## config.mk

```make
export PLATFORM = asap7
export DESIGN_NAME = rr_arb16
export DESIGN_NICKNAME = d
export VERILOG_FILES = /design/src/rtl/arb_pkg.sv /design/src/rtl/prio_enc16.sv /design/src/rtl/rr_arb16.sv
export SDC_FILE = /design/constraint.sdc
export NUM_CORES = 1
export LEC_CHECK = 0
export BUFFER_PORTS_ARGS = -buffer_cell BUFx2_ASAP7_75t_R
export CORE_UTILIZATION = 60
export CORNER = BC
export CTS_CLUSTER_SIZE = 12
export DETAILED_ROUTE_END_ITERATION = 12
export PLACE_DENSITY = 0.83
export SYNTH_ARGS = -nofsm -noshare
export SYNTH_HDL_FRONTEND = slang
export SYNTH_HIERARCHICAL = 1
export SYNTH_MINIMUM_KEEP_SIZE = 0
export SYNTH_SLANG_ARGS = --single-unit
```

## constraint.sdc

```tcl
# times in ps, capacitances in fF
create_clock -name CLK -period 480 [get_ports CLK]
set_clock_uncertainty 10 [all_clocks]
set_input_delay 120 -clock CLK [delete_from_list [all_inputs] [get_ports CLK]]
set_output_delay 120 -clock CLK [all_outputs]
set_load 1 [all_outputs]
```

## src/rtl/arb_pkg.sv

```systemverilog
// Shared constants, FSM state type and a one-hot helper for the 16-way round-robin arbiter.
package arb_pkg;

  localparam int N_REQ = 16;
  localparam int ID_W  = 4;

  typedef enum logic [0:0] {
    IDLE  = 1'b0,
    GRANT = 1'b1
  } state_t;

  // Expand a requester index into its one-hot grant word.
  function automatic logic [N_REQ-1:0] id_to_onehot(input logic [ID_W-1:0] id);
    logic [N_REQ-1:0] vec;
    vec = {{(N_REQ-1){1'b0}}, 1'b1} << id;
    return vec;
  endfunction

endpackage

```

## src/rtl/prio_enc16.sv

```systemverilog
// Combinational 16-to-4 priority encoder: the highest set bit wins, valid flags any set bit.
module prio_enc16
  import arb_pkg::*;
(
  input  logic [N_REQ-1:0] req,
  output logic [ID_W-1:0]  idx,
  output logic             valid
);

  // Ascending scan so the last (highest) set bit overwrites earlier hits.
  always_comb begin
    idx   = 4'd0;
    valid = 1'b0;
    for (int i = 0; i < N_REQ; i++) begin
      idx   = req[i] ? ID_W'(i) : idx;
      valid = valid | req[i];
    end
  end

endmodule

```

## src/rtl/rr_arb16.sv

```systemverilog
// 16-requester round-robin arbiter with a bounded hold time and a one-cycle gap between owners.
module rr_arb16
  import arb_pkg::*;
#(
  parameter int MAX_HOLD = 16
) (
  input  logic             CLK,
  input  logic             RST,
  input  logic [N_REQ-1:0] REQ,
  input  logic             DONE,
  output logic [N_REQ-1:0] GNT,
  output logic [ID_W-1:0]  GNT_ID,
  output logic             BUSY
);

  localparam int HOLD_W = $clog2(MAX_HOLD);
  localparam logic [HOLD_W-1:0] HOLD_LAST = HOLD_W'(MAX_HOLD - 1);

  state_t            state_r;
  logic [N_REQ-1:0]  gnt_r;
  logic [ID_W-1:0]   gnt_id_r;
  logic              busy_r;
  logic [ID_W-1:0]   last_r;
  logic [HOLD_W-1:0] hold_r;

  logic [N_REQ-1:0]  rot_s;
  logic [ID_W-1:0]   enc_idx_s;
  logic              enc_valid_s;
  logic [ID_W-1:0]   win_s;
  logic              release_s;

  // Rotate right by LAST so bit 15 holds REQ[LAST-1]: MSB-first search then starts one below LAST.
  always_comb begin
    rot_s = (REQ >> last_r) | (REQ << (5'd16 - {1'b0, last_r}));
  end

  prio_enc16 u_prio_enc16 (
    .req   (rot_s),
    .idx   (enc_idx_s),
    .valid (enc_valid_s)
  );

  // Undo the rotation (modulo 16) and decide whether the current owner lets go this edge.
  always_comb begin
    win_s     = enc_idx_s + last_r;
    release_s = DONE | ~REQ[gnt_id_r] | (hold_r == HOLD_LAST);
  end

  // Arbitration FSM with registered grant outputs; DONE only matters while a grant is active.
  always_ff @(posedge CLK) begin
    if (RST) begin
      state_r  <= IDLE;
      gnt_r    <= 16'h0000;
      gnt_id_r <= 4'd0;
      busy_r   <= 1'b0;
      last_r   <= 4'd0;
      hold_r   <= '0;
    end else begin
      case (state_r)
        IDLE: begin
          if (enc_valid_s) begin
            state_r  <= GRANT;
            gnt_r    <= id_to_onehot(win_s);
            gnt_id_r <= win_s;
            busy_r   <= 1'b1;
            last_r   <= win_s;
            hold_r   <= '0;
          end else begin
            state_r  <= IDLE;
            gnt_r    <= 16'h0000;
            gnt_id_r <= 4'd0;
            busy_r   <= 1'b0;
            hold_r   <= '0;
          end
        end
        GRANT: begin
          if (release_s) begin
            state_r  <= IDLE;
            gnt_r    <= 16'h0000;
            gnt_id_r <= 4'd0;
            busy_r   <= 1'b0;
            hold_r   <= '0;
          end else begin
            hold_r   <= hold_r + HOLD_W'(1);
          end
        end
        default: begin
          state_r  <= IDLE;
          gnt_r    <= 16'h0000;
          gnt_id_r <= 4'd0;
          busy_r   <= 1'b0;
          hold_r   <= '0;
        end
      endcase
    end
  end

  assign GNT    = gnt_r;
  assign GNT_ID = gnt_id_r;
  assign BUSY   = busy_r;

endmodule

```

==> results.txt, run 1 <==
The run finished with clean final reports. The maximum clock frequency is between 2000 and 2500 MHz. The antenna cell count came out at 0. Walking the worst path, the cells encountered are BUFx2, OR2x2, OA211x2, AO21x1, AO221x1, NOR2x1, AOI21x1, BUFx3, INVx1, AOI21x1, OA211x2, AO221x1, AND2x2, FAx1, XNOR2x2, XNOR2x2, INVx1, AND2x4, AO32x1.

The initial core utilization is 0.613. In the routed layout, each cell is associated on average with a via count of 7.80. The number of distinct standard cells referenced by the synthesized netlist is 37. The largest fanout of any net on the critical path came out at 4.

The relative slew slack came out at 0.594. Synthesis produced 398 cells. The number of global-route vias before repair is around 3400. The area share of fa/ha/maj cells after synthesis came out at 0.00472. The post-DP HPWL came out at 745 um.

Setup repair after global routing left no endpoint under its margin. The first detailed-routing pass took 6 iterations. The area growth from synthesis to final layout came out at 11.6%. The most critical setup path has its endpoint at GNT[2]$_SDFFE_PP0P_. The proportion of synthesized chip area in sequential cells is 0.202.

On the critical path the largest part of the delay comes from compound AO/OA/AOI/OAI gates. In the routed design, unresolved DRC markers number 0. The starting DRC count in detailed routing is between 100 and 150.

The H-tree level count is 2. After detailed routing, the average wire length per cell comes to about 1.9 um. The routed wire length is 935 um. Synthesis produced a netlist with a net count of 418. The number of failing setup endpoints in the final timing report came out at 0. Yosys printed 33 warnings. The post-placement worst setup slack is -10.4 ps. The number of clock sinks came out at 30. The largest single stage delay on the critical path is 30 ps. The beginning of the critical path is REQ[8]. At the end of the flow, the number of nets in the layout was 455.

The quantity of I/O buffers inserted on ports is 39. The fraction of final layout cells with drive strength greater than 1 is 0.418. By area, the combinational part of the netlist is dominated by compound AO/OA/AOI/OAI gates. The terminus of the critical flop-to-flop path is GNT[2]$_SDFFE_PP0P_. The cell leakage power came out at 31.1 nW. The finished cells cover about 48 sq um. The slowest stage of the critical path is the XNOR2x2 cell. The pin count of the biggest net entering global routing is 31. The first global-routing pass estimated 1510 um of wire. The worst path required time came out at 497 ps. Dividing the final minimum period by the clock period gives 0.939. The max-capacitance violation count came out at 0. The post-synthesis simple-gate area fraction is 0.265.

The die is 10.5 um tall. Setup slack closes at 29.2 ps. TritonCTS built the clock tree. After clock tree synthesis, the flow added hold-fix buffers numbering 0. The critical path arrival is between 400 and 500 ps. The filler cell count is 417. The logic depth of the worst setup path including buffers is 19.

After clock tree synthesis, the clock-pin slew on the worst setup and hold paths is ~21 ps. The synthesized-area fraction occupied by ao, oa, aoi and oai cells came out at 0.387. The register-to-register setup slack is about 35 ps. The overall overflow remaining after global route is 0. For the pin with the worst max-slew slack, the measured transition is 130 ps. The nature of the critical path startpoint is an input pin.

The area of placed instances is 47.4 sq um. The horizontal die dimension came out at 10.5 um. The count of boundary I/O pins came out at 40.

In the synthesized netlist the dominant register cell turns out to be DFFHQNx1. Of the post-synthesis cell area, the dominant cell type holds 0.202. The async set-reset flop share out of synthesis is 0. The total count of hold-check failures in the final report came out at 0. After synthesis, the cell types taking the most area are DFFHQNx1, OA211x2, AO21x1. The floorplan has 31 rows. The average instance area after synthesis is 0.109 sq um. The synthesized design spends more area on one cell type than any other, namely DFFHQNx1.

In this run, CTS created clock tree buffers numbering 5. The maximum resistive drop on vdd came out at 6.70 mV. The areal power density over the cells is 25400 mW/mm^2.

The critical path is of the input pin to flip-flop type. The number of buffers and inverters on the critical path is 4. No sink is reached through more buffers than the 2 on the longest clock path.

The worst path in the final design needs a cycle of ~450 ps, including I/O delays and setup. The worst-case reg-to-reg path depth is 18. The overall die area came out at 110 sq um. The total vias in the final route came out at 3878. The post-cts sizing count came out at 0.

Summing every instance area after synthesis gives 43.2 sq um. Of the total synthesized cell area, the portion taken by XOR and XNOR cells is 0.0375. The detail route stage leaves a number of antenna-violating nets equal to 0. After synthesis the netlist holds a flip-flop and latch count of 30. The beginning of the worst register-to-register path is last_r[1]$_SDFFE_PP0P_.

The count of pins over their slew limit is 0. The final weighted congestion of routability-driven global placement is between 0.5 and 0.6. The aggregate global-route resource usage is 0.103. The post-CTS setup repair buffer count is 0.

The path type of the worst min-delay path is flip-flop to flip-flop. The clock network latency to the later pin of the worst-skew pair came out at about 37 ps. The floorplan core area came out at 70.5 sq um. The type of destination of the critical path is a flip-flop. CTS placed an instance of BUFx2 at the clock tree root.
## Yosys cell counts (all sizes together) (6+ instances only)
library cell and number:
NOR2 25, OA211 39, AO21 41, OAI21 9, OA21 21, AO221 7
AO32 21, DFFHQN 30, AOI21 6, AND2 28, AND3 15, XNOR2 7
OR2 12, INV 52, OR3 18, BUF 26, NAND2 25
## per-layer routing
metal,share of wire,wire length [um],track usage,up-vias
M1,-,-,-,1489
M2,0.35,328,0.244,2041
M3,0.48,451,0.205,306
M4,0.13,124,0.0253,42
M5,0.032,30,0.0241,0
M6,0,0,0,0
M7,0,0,0,-
## sequential cells by signal, indices dropped and copies added (netlist names)
signal   cells
BUSY         1
GNT         16
GNT_ID       4
hold_r       4
last_r       4
state_r      1
## cell type report
type,instances,area [sq um],area share
Multi-Input combinational cell,290,30.0,0.623
Inverter,52,2.36,0.0490
Clock buffer,7,0.831,0.0172
Timing Repair Buffer,56,4.45,0.0923
Tap cell,62,1.81,0.0375
Sequential cell,30,8.75,0.181
## worst min path at each step
stage | from | end | depth (start not counted)
final | GNT[8]$_SDFFE_PP0P_ | GNT[8]$_SDFFE_PP0P_ | 2
after floorplan | hold_r[3]$_SDFF_PP0_ | hold_r[3]$_SDFF_PP0_ | 2
after CTS | GNT[10]$_SDFFE_PP0P_ | GNT[10]$_SDFFE_PP0P_ | 2
after global routing | GNT[1]$_SDFFE_PP0P_ | GNT[1]$_SDFFE_PP0P_ | 2
after detailed placement | GNT[8]$_SDFFE_PP0P_ | GNT[8]$_SDFFE_PP0P_ | 2
after global placement | hold_r[3]$_SDFF_PP0_ | hold_r[3]$_SDFF_PP0_ | 2
## cell usage in the layout, fill, tap and decap left out, types with 2 or more instances in the layout
| cell | instances |
|---|---|
| BUFx6f | 2 |
| AO32x1 | 21 |
| OAI21x1 | 9 |
| NOR2x1 | 25 |
| AO221x1 | 7 |
| INVx1 | 50 |
| BUFx3 | 15 |
| OA33x2 | 2 |
| AO22x1 | 2 |
| AND4x1 | 2 |
| AND2x4 | 2 |
| OA222x2 | 2 |
| XOR2x2 | 3 |
| XNOR2x2 | 6 |
| AND2x2 | 26 |
| OR2x2 | 11 |
| BUFx2 | 44 |
| AOI21x1 | 6 |
| OA21x2 | 21 |
| BUFx12 | 2 |
| AND3x1 | 15 |
| AO21x1 | 41 |
| OA211x2 | 39 |
| NAND2x1 | 25 |
| DFFHQNx1 | 30 |
| OR3x1 | 15 |
| OR3x2 | 2 |
## kinds of logic (layout without fill, tap and decap cells)
logic type      count (synthesis)  count (layout)
flops                          30              30
compound gates                152             152
xor+xnor                       10              10
buf+inv                        78             115
fa+ha+maj                       1               1
simple gates                  127             127
## report_power, final
group / switching [mW] / total [mW] / internal [mW]
clock network: 0.0327 / 0.0747 / 0.0420
registers: 0.0171 / 0.167 / 0.150
logic: 0.494 / 0.983 / 0.489
## stage by stage
| stage | cells | setup TNS [ps] | utilization | total power, mW | hold slack (ps) |
|---|---|---|---|---|---|
| 4_1_cts | 497 | 0 | 0.684 | 1.22 | 36.5 |
| 2_1_floorplan | 398 | 0 | - | 1.01 | 34.1 |
| 3_3_place_gp | 490 | -14.5 | 0.672 | 1.13 | 35.0 |
| 5_1_grt | 497 | 0 | 0.684 | 1.27 | 38.6 |
| 6_report | 497 | 0 | 0.684 | 1.23 | 36.1 |
| 3_5_place_dp | 490 | -82.8 | 0.672 | 1.14 | 36.0 |
## tightest hold or removal path, stage by stage (launching register included)
cell and delay, ps:
DFFHQNx1 37, INVx1 7, AO32x1 16
(Power assumes the default switching activity.)
==> inputs of run 2 (changes only) <==
- BUFFER_PORTS_ARGS: -buffer_cell BUFx2_ASAP7_75t_R -> not set
- DONT_BUFFER_PORTS: not set -> 1
- PLACE_DENSITY: 0.83 -> 0.86
==> results.txt, run 2 (synthesis results as in run 1) <==
The total length of routed M3 wires came out at 436 um (was 451 um). The maximum clock frequency is 2180 MHz (was 2220 MHz). The M2 wire length is 320 um (was 328 um).

The top layer reached by signal wires is M5 (unchanged). The overall overflow remaining after global route came out at 0 (unchanged). The count of unresolved DRC violations after routing is 0 (unchanged).

The critical path arrival came out at 478 ps (was 468 ps). The type of destination of the critical path is a flip-flop (unchanged). The total count of hold-check failures in the final report came out at 0 (unchanged). The sum of M4 wire segment lengths after detailed routing came to 120 um (was 124 um). The net count of the finished layout is 411 (was 455). The final period utilization came out at 0.958 (was 0.939). The total clock buffers created by CTS is 5 (unchanged).

The post-DP HPWL is 700 um (was 745 um). The maximum root-to-sink buffer count came out at 2 (unchanged). The post-cts sizing count is 0 (unchanged). The overall die area was 110 sq um (unchanged). The pin count of the biggest net entering global routing is 45 (was 31). The fraction of final layout cells with drive strength greater than 1 came to 0.353 (was 0.418). Unrepaired setup endpoints after global routing: false (unchanged). The antenna cell count came to 0 (unchanged).

The max-capacitance violation count came out at 0 (unchanged). The horizontal die dimension is 10.5 um (unchanged). The relative slew slack is 0.607 (was 0.594). The number of search-and-repair iterations in the first detailed-routing pass was 4 (was 6). The number of flip-flops in the largest register came out at 16 (unchanged). The number of clock sinks came out at 30 (unchanged). The number of nets with antenna violations after routing is 0 (unchanged). The critical path start-end classification was flip-flop to flip-flop (was input pin to flip-flop). The H-tree level count came out at 2 (unchanged). The count of boundary I/O pins is 40 (unchanged). The clock-pin slew reported for the worst setup and hold paths after clock tree synthesis is 22 ps (was 21 ps). The post-CTS setup repair buffer count is 0 (unchanged). The routed wire length came out at 905 um (was 935 um). Status: finished, final reports clean (unchanged).

The total vias in the final route came out at 3626 (was 3878). The filler cell count is 371 (was 417). The die height came out at 10.5 um (unchanged). The summed negative setup slack over all endpoints was 0 ps (unchanged). The count of pins over their slew limit came out at 0 (unchanged).

The clock network latency to the later pin of the worst-skew pair is 37 ps (about the same). The leading cell type in the layout, fill and taps excluded was INVx1 (unchanged). The floorplan core area came out at 70.5 sq um (unchanged). The starting DRC count in detailed routing is 55 (was 112). The time the worst path needs with I/O delays and setup came out at 460 ps (was 451 ps). The number of vias per cell is 8.00 (was 7.80).

The wire length of the first global-routing pass came to 1430 um (was 1510 um). The aggregate global-route resource usage came out at 0.0979 (was 0.103). The initial core utilization came out at 0.613 (unchanged). The quantity of I/O buffers inserted on ports was 0 (was 39). The clock tree from TritonCTS was done (unchanged).

The average wire per standard cell came to 2.00 um (was 1.88 um). The number of global-route vias before repair was 3090 (was 3416). The number of failing setup endpoints in the final timing report is 0 (unchanged).

The path type of the worst min-delay path was flip-flop to flip-flop (unchanged). The nature of the critical path startpoint was a flip-flop (was input pin). The final weighted congestion of routability-driven global placement came to 0.574 (was 0.558). The largest fanout of any net on the critical path is 44 (was 4).

The row count is 31 (unchanged). The library cell used as clock root buffer is BUFx2 (unchanged). The worst path required time came out at 498 ps (was 497 ps). The cts-stage hold buffer count came to 0 (unchanged). The measured slew at the worst slew-check pin came out at 126 ps (was 130 ps). The area growth from synthesis to final layout is 3.85% (was 11.6%). Most frequent cells in the layout: INVx1, AO21x1, OA211x2 (was INVx1, BUFx2, AO21x1). The final core area utilization came out at 0.636 (was 0.684).
[run 2: layer usage]
metal | vias up | global-route usage
M7 | - | 0
M6 | 0 | 0
M5 | 0 | 0.0218
M4 | 33 | 0.0279
M3 | 270 | 0.193
M2 | 1922 | 0.233
M1 | 1401 | -
[run 2: area by class of cell]
| class | count | area [sq um] | area share |
|---|---|---|---|
| inverter | 52 | 2.36 | 0.0526 |
| timing repair buffer | 12 | 1.11 | 0.0247 |
| tap | 62 | 1.81 | 0.0403 |
| sequential | 30 | 8.75 | 0.195 |
| multi-input combinational | 290 | 30.0 | 0.669 |
| clock buffer | 7 | 0.831 | 0.0185 |
[run 2: path summary, 6_finish.rpt]
check                               from                    to  slack (ps)  cells after the start
setup / recovery  last_r[1]$_SDFFE_PP0P_   GNT[1]$_SDFFE_PP0P_          20                     18
hold / removal      hold_r[3]$_SDFF_PP0_  hold_r[3]$_SDFF_PP0_          36                      2
setup reg to reg  last_r[1]$_SDFFE_PP0P_   GNT[1]$_SDFFE_PP0P_          20                     18
hold reg to reg     hold_r[3]$_SDFF_PP0_  hold_r[3]$_SDFF_PP0_          36                      2
[run 2: metrics by stage]
stage | cell area, sq um | hold WS (ps) | setup WS, ps | cells
after floorplan | 43.2 | 34.1 | 9.07 | 398
after global placement | 44.0 | 35.0 | 9.06 | 446
after detailed placement | 44.0 | 36.0 | 3.66 | 446
after CTS | 44.9 | 35.8 | 36.8 | 453
after global routing | 44.9 | 37.1 | 17.8 | 453
final | 44.9 | 35.7 | 20.2 | 453
[run 2: worst max-delay path, stage by stage (launching register included)]
cell and delay [ps]:
DFFHQNx1 41, BUFx6f 21, BUFx3 34, NAND2x1 15
OA211x2 24, NOR2x1 11, AO221x1 28, NOR2x1 11
AOI21x1 10, OR3x4 35, AO221x1 23, AO221x1 25
AND2x2 18, FAx1 17, XNOR2x2 25, XNOR2x2 31
INVx1 15, AND2x4 16, AO32x1 17
Power of run 2 is left out: the tool's default activity adds up to more than one toggle a clock period on the data nets, which glitch-free logic cannot reach.
==> inputs of run 3 (changes only) <==
- PLACE_DENSITY: 0.86 -> 0.78
==> results.txt, run 3 (synthesis results as in run 1) <==
The number of vias per cell came to 7.92 (was 8.00). The routed wire length came out at 917 um (was 905 um). The fraction of final layout cells with drive strength greater than 1 came out at 0.358 (was 0.353).

The overall overflow remaining after global route came out at 0 (unchanged). The horizontal die dimension came out at 10.5 um (unchanged). The max-capacitance violation count was 0 (unchanged). The area growth from synthesis to final layout is 4.72% (was 3.85%). The M2 wire length came out at 338 um (was 320 um). Status: finished, final reports clean (unchanged). The beginning of the worst register-to-register path is last_r[0]$_SDFFE_PP0P_ (was last_r[1]$_SDFFE_PP0P_). The maximum root-to-sink buffer count is 2 (unchanged). The critical path start-end classification is flip-flop to flip-flop (unchanged). The overall die area is 110 sq um (unchanged). The die height is 10.5 um (unchanged). Most frequent cells in the layout: INVx1, AO21x1, OA211x2 (unchanged). The quantity of I/O buffers inserted on ports came out at 0 (unchanged).

The count of unresolved DRC violations after routing is 0 (unchanged). The clock-pin slew reported for the worst setup and hold paths after clock tree synthesis came out at 21 ps (was 22 ps). The count of pins over their slew limit came out at 0 (unchanged). The total count of hold-check failures in the final report is 0 (unchanged). The number of search-and-repair iterations in the first detailed-routing pass is 4 (unchanged). The number of failing setup endpoints in the final timing report is 0 (unchanged). The wire length of the first global-routing pass came out at 1480 um (was 1430 um).

The time the worst path needs with I/O delays and setup is 446 ps (was 460 ps). The maximum clock frequency is 2240 MHz (was 2180 MHz). The path type of the worst min-delay path is flip-flop to flip-flop (unchanged). The final period utilization came out at 0.929 (was 0.958). The worst path required time came out at 498 ps (about the same). The post-cts sizing count was 0 (unchanged). The nature of the critical path startpoint is a flip-flop (unchanged). The floorplan core area came out at 70.5 sq um (unchanged).

The post-DP HPWL is 727 um (was 700 um). The initial core utilization is 0.613 (unchanged). The largest fanout of any net on the critical path is 10 (was 44).

The row count came out at 31 (unchanged). The number of nets with antenna violations after routing was 0 (unchanged). The leading cell type in the layout, fill and taps excluded is INVx1 (unchanged). The number of buffers and inverters on the critical path is 3 (unchanged).

Cells along the critical path: INVx1, BUFx3, OA211x2, OA33x2, NOR2x1, AO221x1, OR3x4, AO221x1, AO221x1, BUFx3, OA211x2, AO221x1, XNOR2x1, NOR2x1, AO32x1 (was BUFx6f, BUFx3, NAND2x1, OA211x2, NOR2x1, AO221x1, NOR2x1, AOI21x1, OR3x4, AO221x1, AO221x1, AND2x2, FAx1, XNOR2x2, XNOR2x2, INVx1, AND2x4, AO32x1). The stage delay of the slowest cell on the critical path came to 63 ps (was 41 ps). The starting DRC count in detailed routing came out at 130 (was 55). The summed negative setup slack over all endpoints came to 0 ps (unchanged).

The aggregate global-route resource usage is 0.101 (was 0.0979). The average wire per standard cell came to 2.01 um (was 2.00 um). The sum of M4 wire segment lengths after detailed routing came out at 121 um (was 120 um).

The relative slew slack is 0.607 (about the same). The critical path's slowest cell is DFFHQNx1 (unchanged). The dominant delay contributor by cell family on the critical path is compound AO/OA/AOI/OAI gates (unchanged). The measured slew at the worst slew-check pin is 126 ps (about the same). The critical path arrival is 464 ps (was 478 ps). The post-CTS setup repair buffer count is 0 (unchanged). The library cell used as clock root buffer is BUFx2 (unchanged).

The cts-stage hold buffer count is 0 (unchanged). The clock tree from TritonCTS is done (unchanged). The startpoint of the most critical hold path is hold_r[3]$_SDFF_PP0_ (unchanged). The number of flip-flops in the largest register came out at 16 (unchanged). The count of boundary I/O pins was 40 (unchanged). The number of global-route vias before repair was 3183 (was 3090). The net count of the finished layout is 414 (was 411).

The antenna cell count is 0 (unchanged). The total clock buffers created by CTS is 5 (unchanged). The filler cell count is 415 (was 371).

The cell type with the highest occurrence count on the critical path is AO221x1 (unchanged). The beginning of the critical path is last_r[0]$_SDFFE_PP0P_ (was last_r[1]$_SDFFE_PP0P_). The total vias in the final route came out at 3610 (was 3626). The pin count of the biggest net entering global routing was 31 (was 45).

The total length of routed M3 wires is 431 um (was 436 um). The clock network latency to the later pin of the worst-skew pair came to 36 ps (was 37 ps). The final weighted congestion of routability-driven global placement came out at 0.549 (was 0.574).

The type of destination of the critical path is a flip-flop (unchanged). Unrepaired setup endpoints after global routing: false (unchanged). The number of clock sinks came out at 30 (unchanged). The H-tree level count is 2 (unchanged).
-- run 3: worst paths after layout --
check                    endpoint  slack (ps)  cells past startpoint
max           GNT[9]$_SDFFE_PP0P_          34                     15
max reg2reg   GNT[9]$_SDFFE_PP0P_          34                     15
min reg2reg  hold_r[3]$_SDFF_PP0_          37                      2
min          hold_r[3]$_SDFF_PP0_          37                      2
-- run 3: per-stage QoR --
stage / instances / util / cell area, sq um / hold WS, ps / setup slack (ps)
floorplan: 398 / - / 43.2 / 34.1 / 9.07
global placement: 449 / 0.630 / 44.4 / 35.0 / 9.65
detailed placement: 449 / 0.630 / 44.4 / 36.9 / 5.87
CTS: 456 / 0.642 / 45.2 / 37.5 / 38.9
global route: 456 / 0.642 / 45.2 / 39.0 / 20.2
finish: 456 / 0.642 / 45.2 / 37.0 / 34.2
-- run 3: worst min-delay path, cell delays in order, from the launching register on --
cell	delay, ps
DFFHQNx1	41
NAND2x1	7
AND3x1	12
-- run 3: layer usage --
metal | GRT usage | vias to the layer above | share of wire
M1 | - | 1407 | -
M2 | 0.243 | 1893 | 0.37
M3 | 0.202 | 280 | 0.47
M4 | 0.0272 | 30 | 0.13
M5 | 0.0164 | 0 | 0.027
M6 | 0 | 0 | 0
M7 | 0 | - | 0
-- run 3: layout make-up --
cell class	count	area, sq um	share of cell area
multi-input cells	290	30.0	0.663
repair buffers	15	1.49	0.0329
flip-flops and latches	30	8.75	0.193
clock buffers	7	0.831	0.0184
well taps	62	1.81	0.0400
inverters	52	2.36	0.0522
Power of run 3 is left out for the same reason.
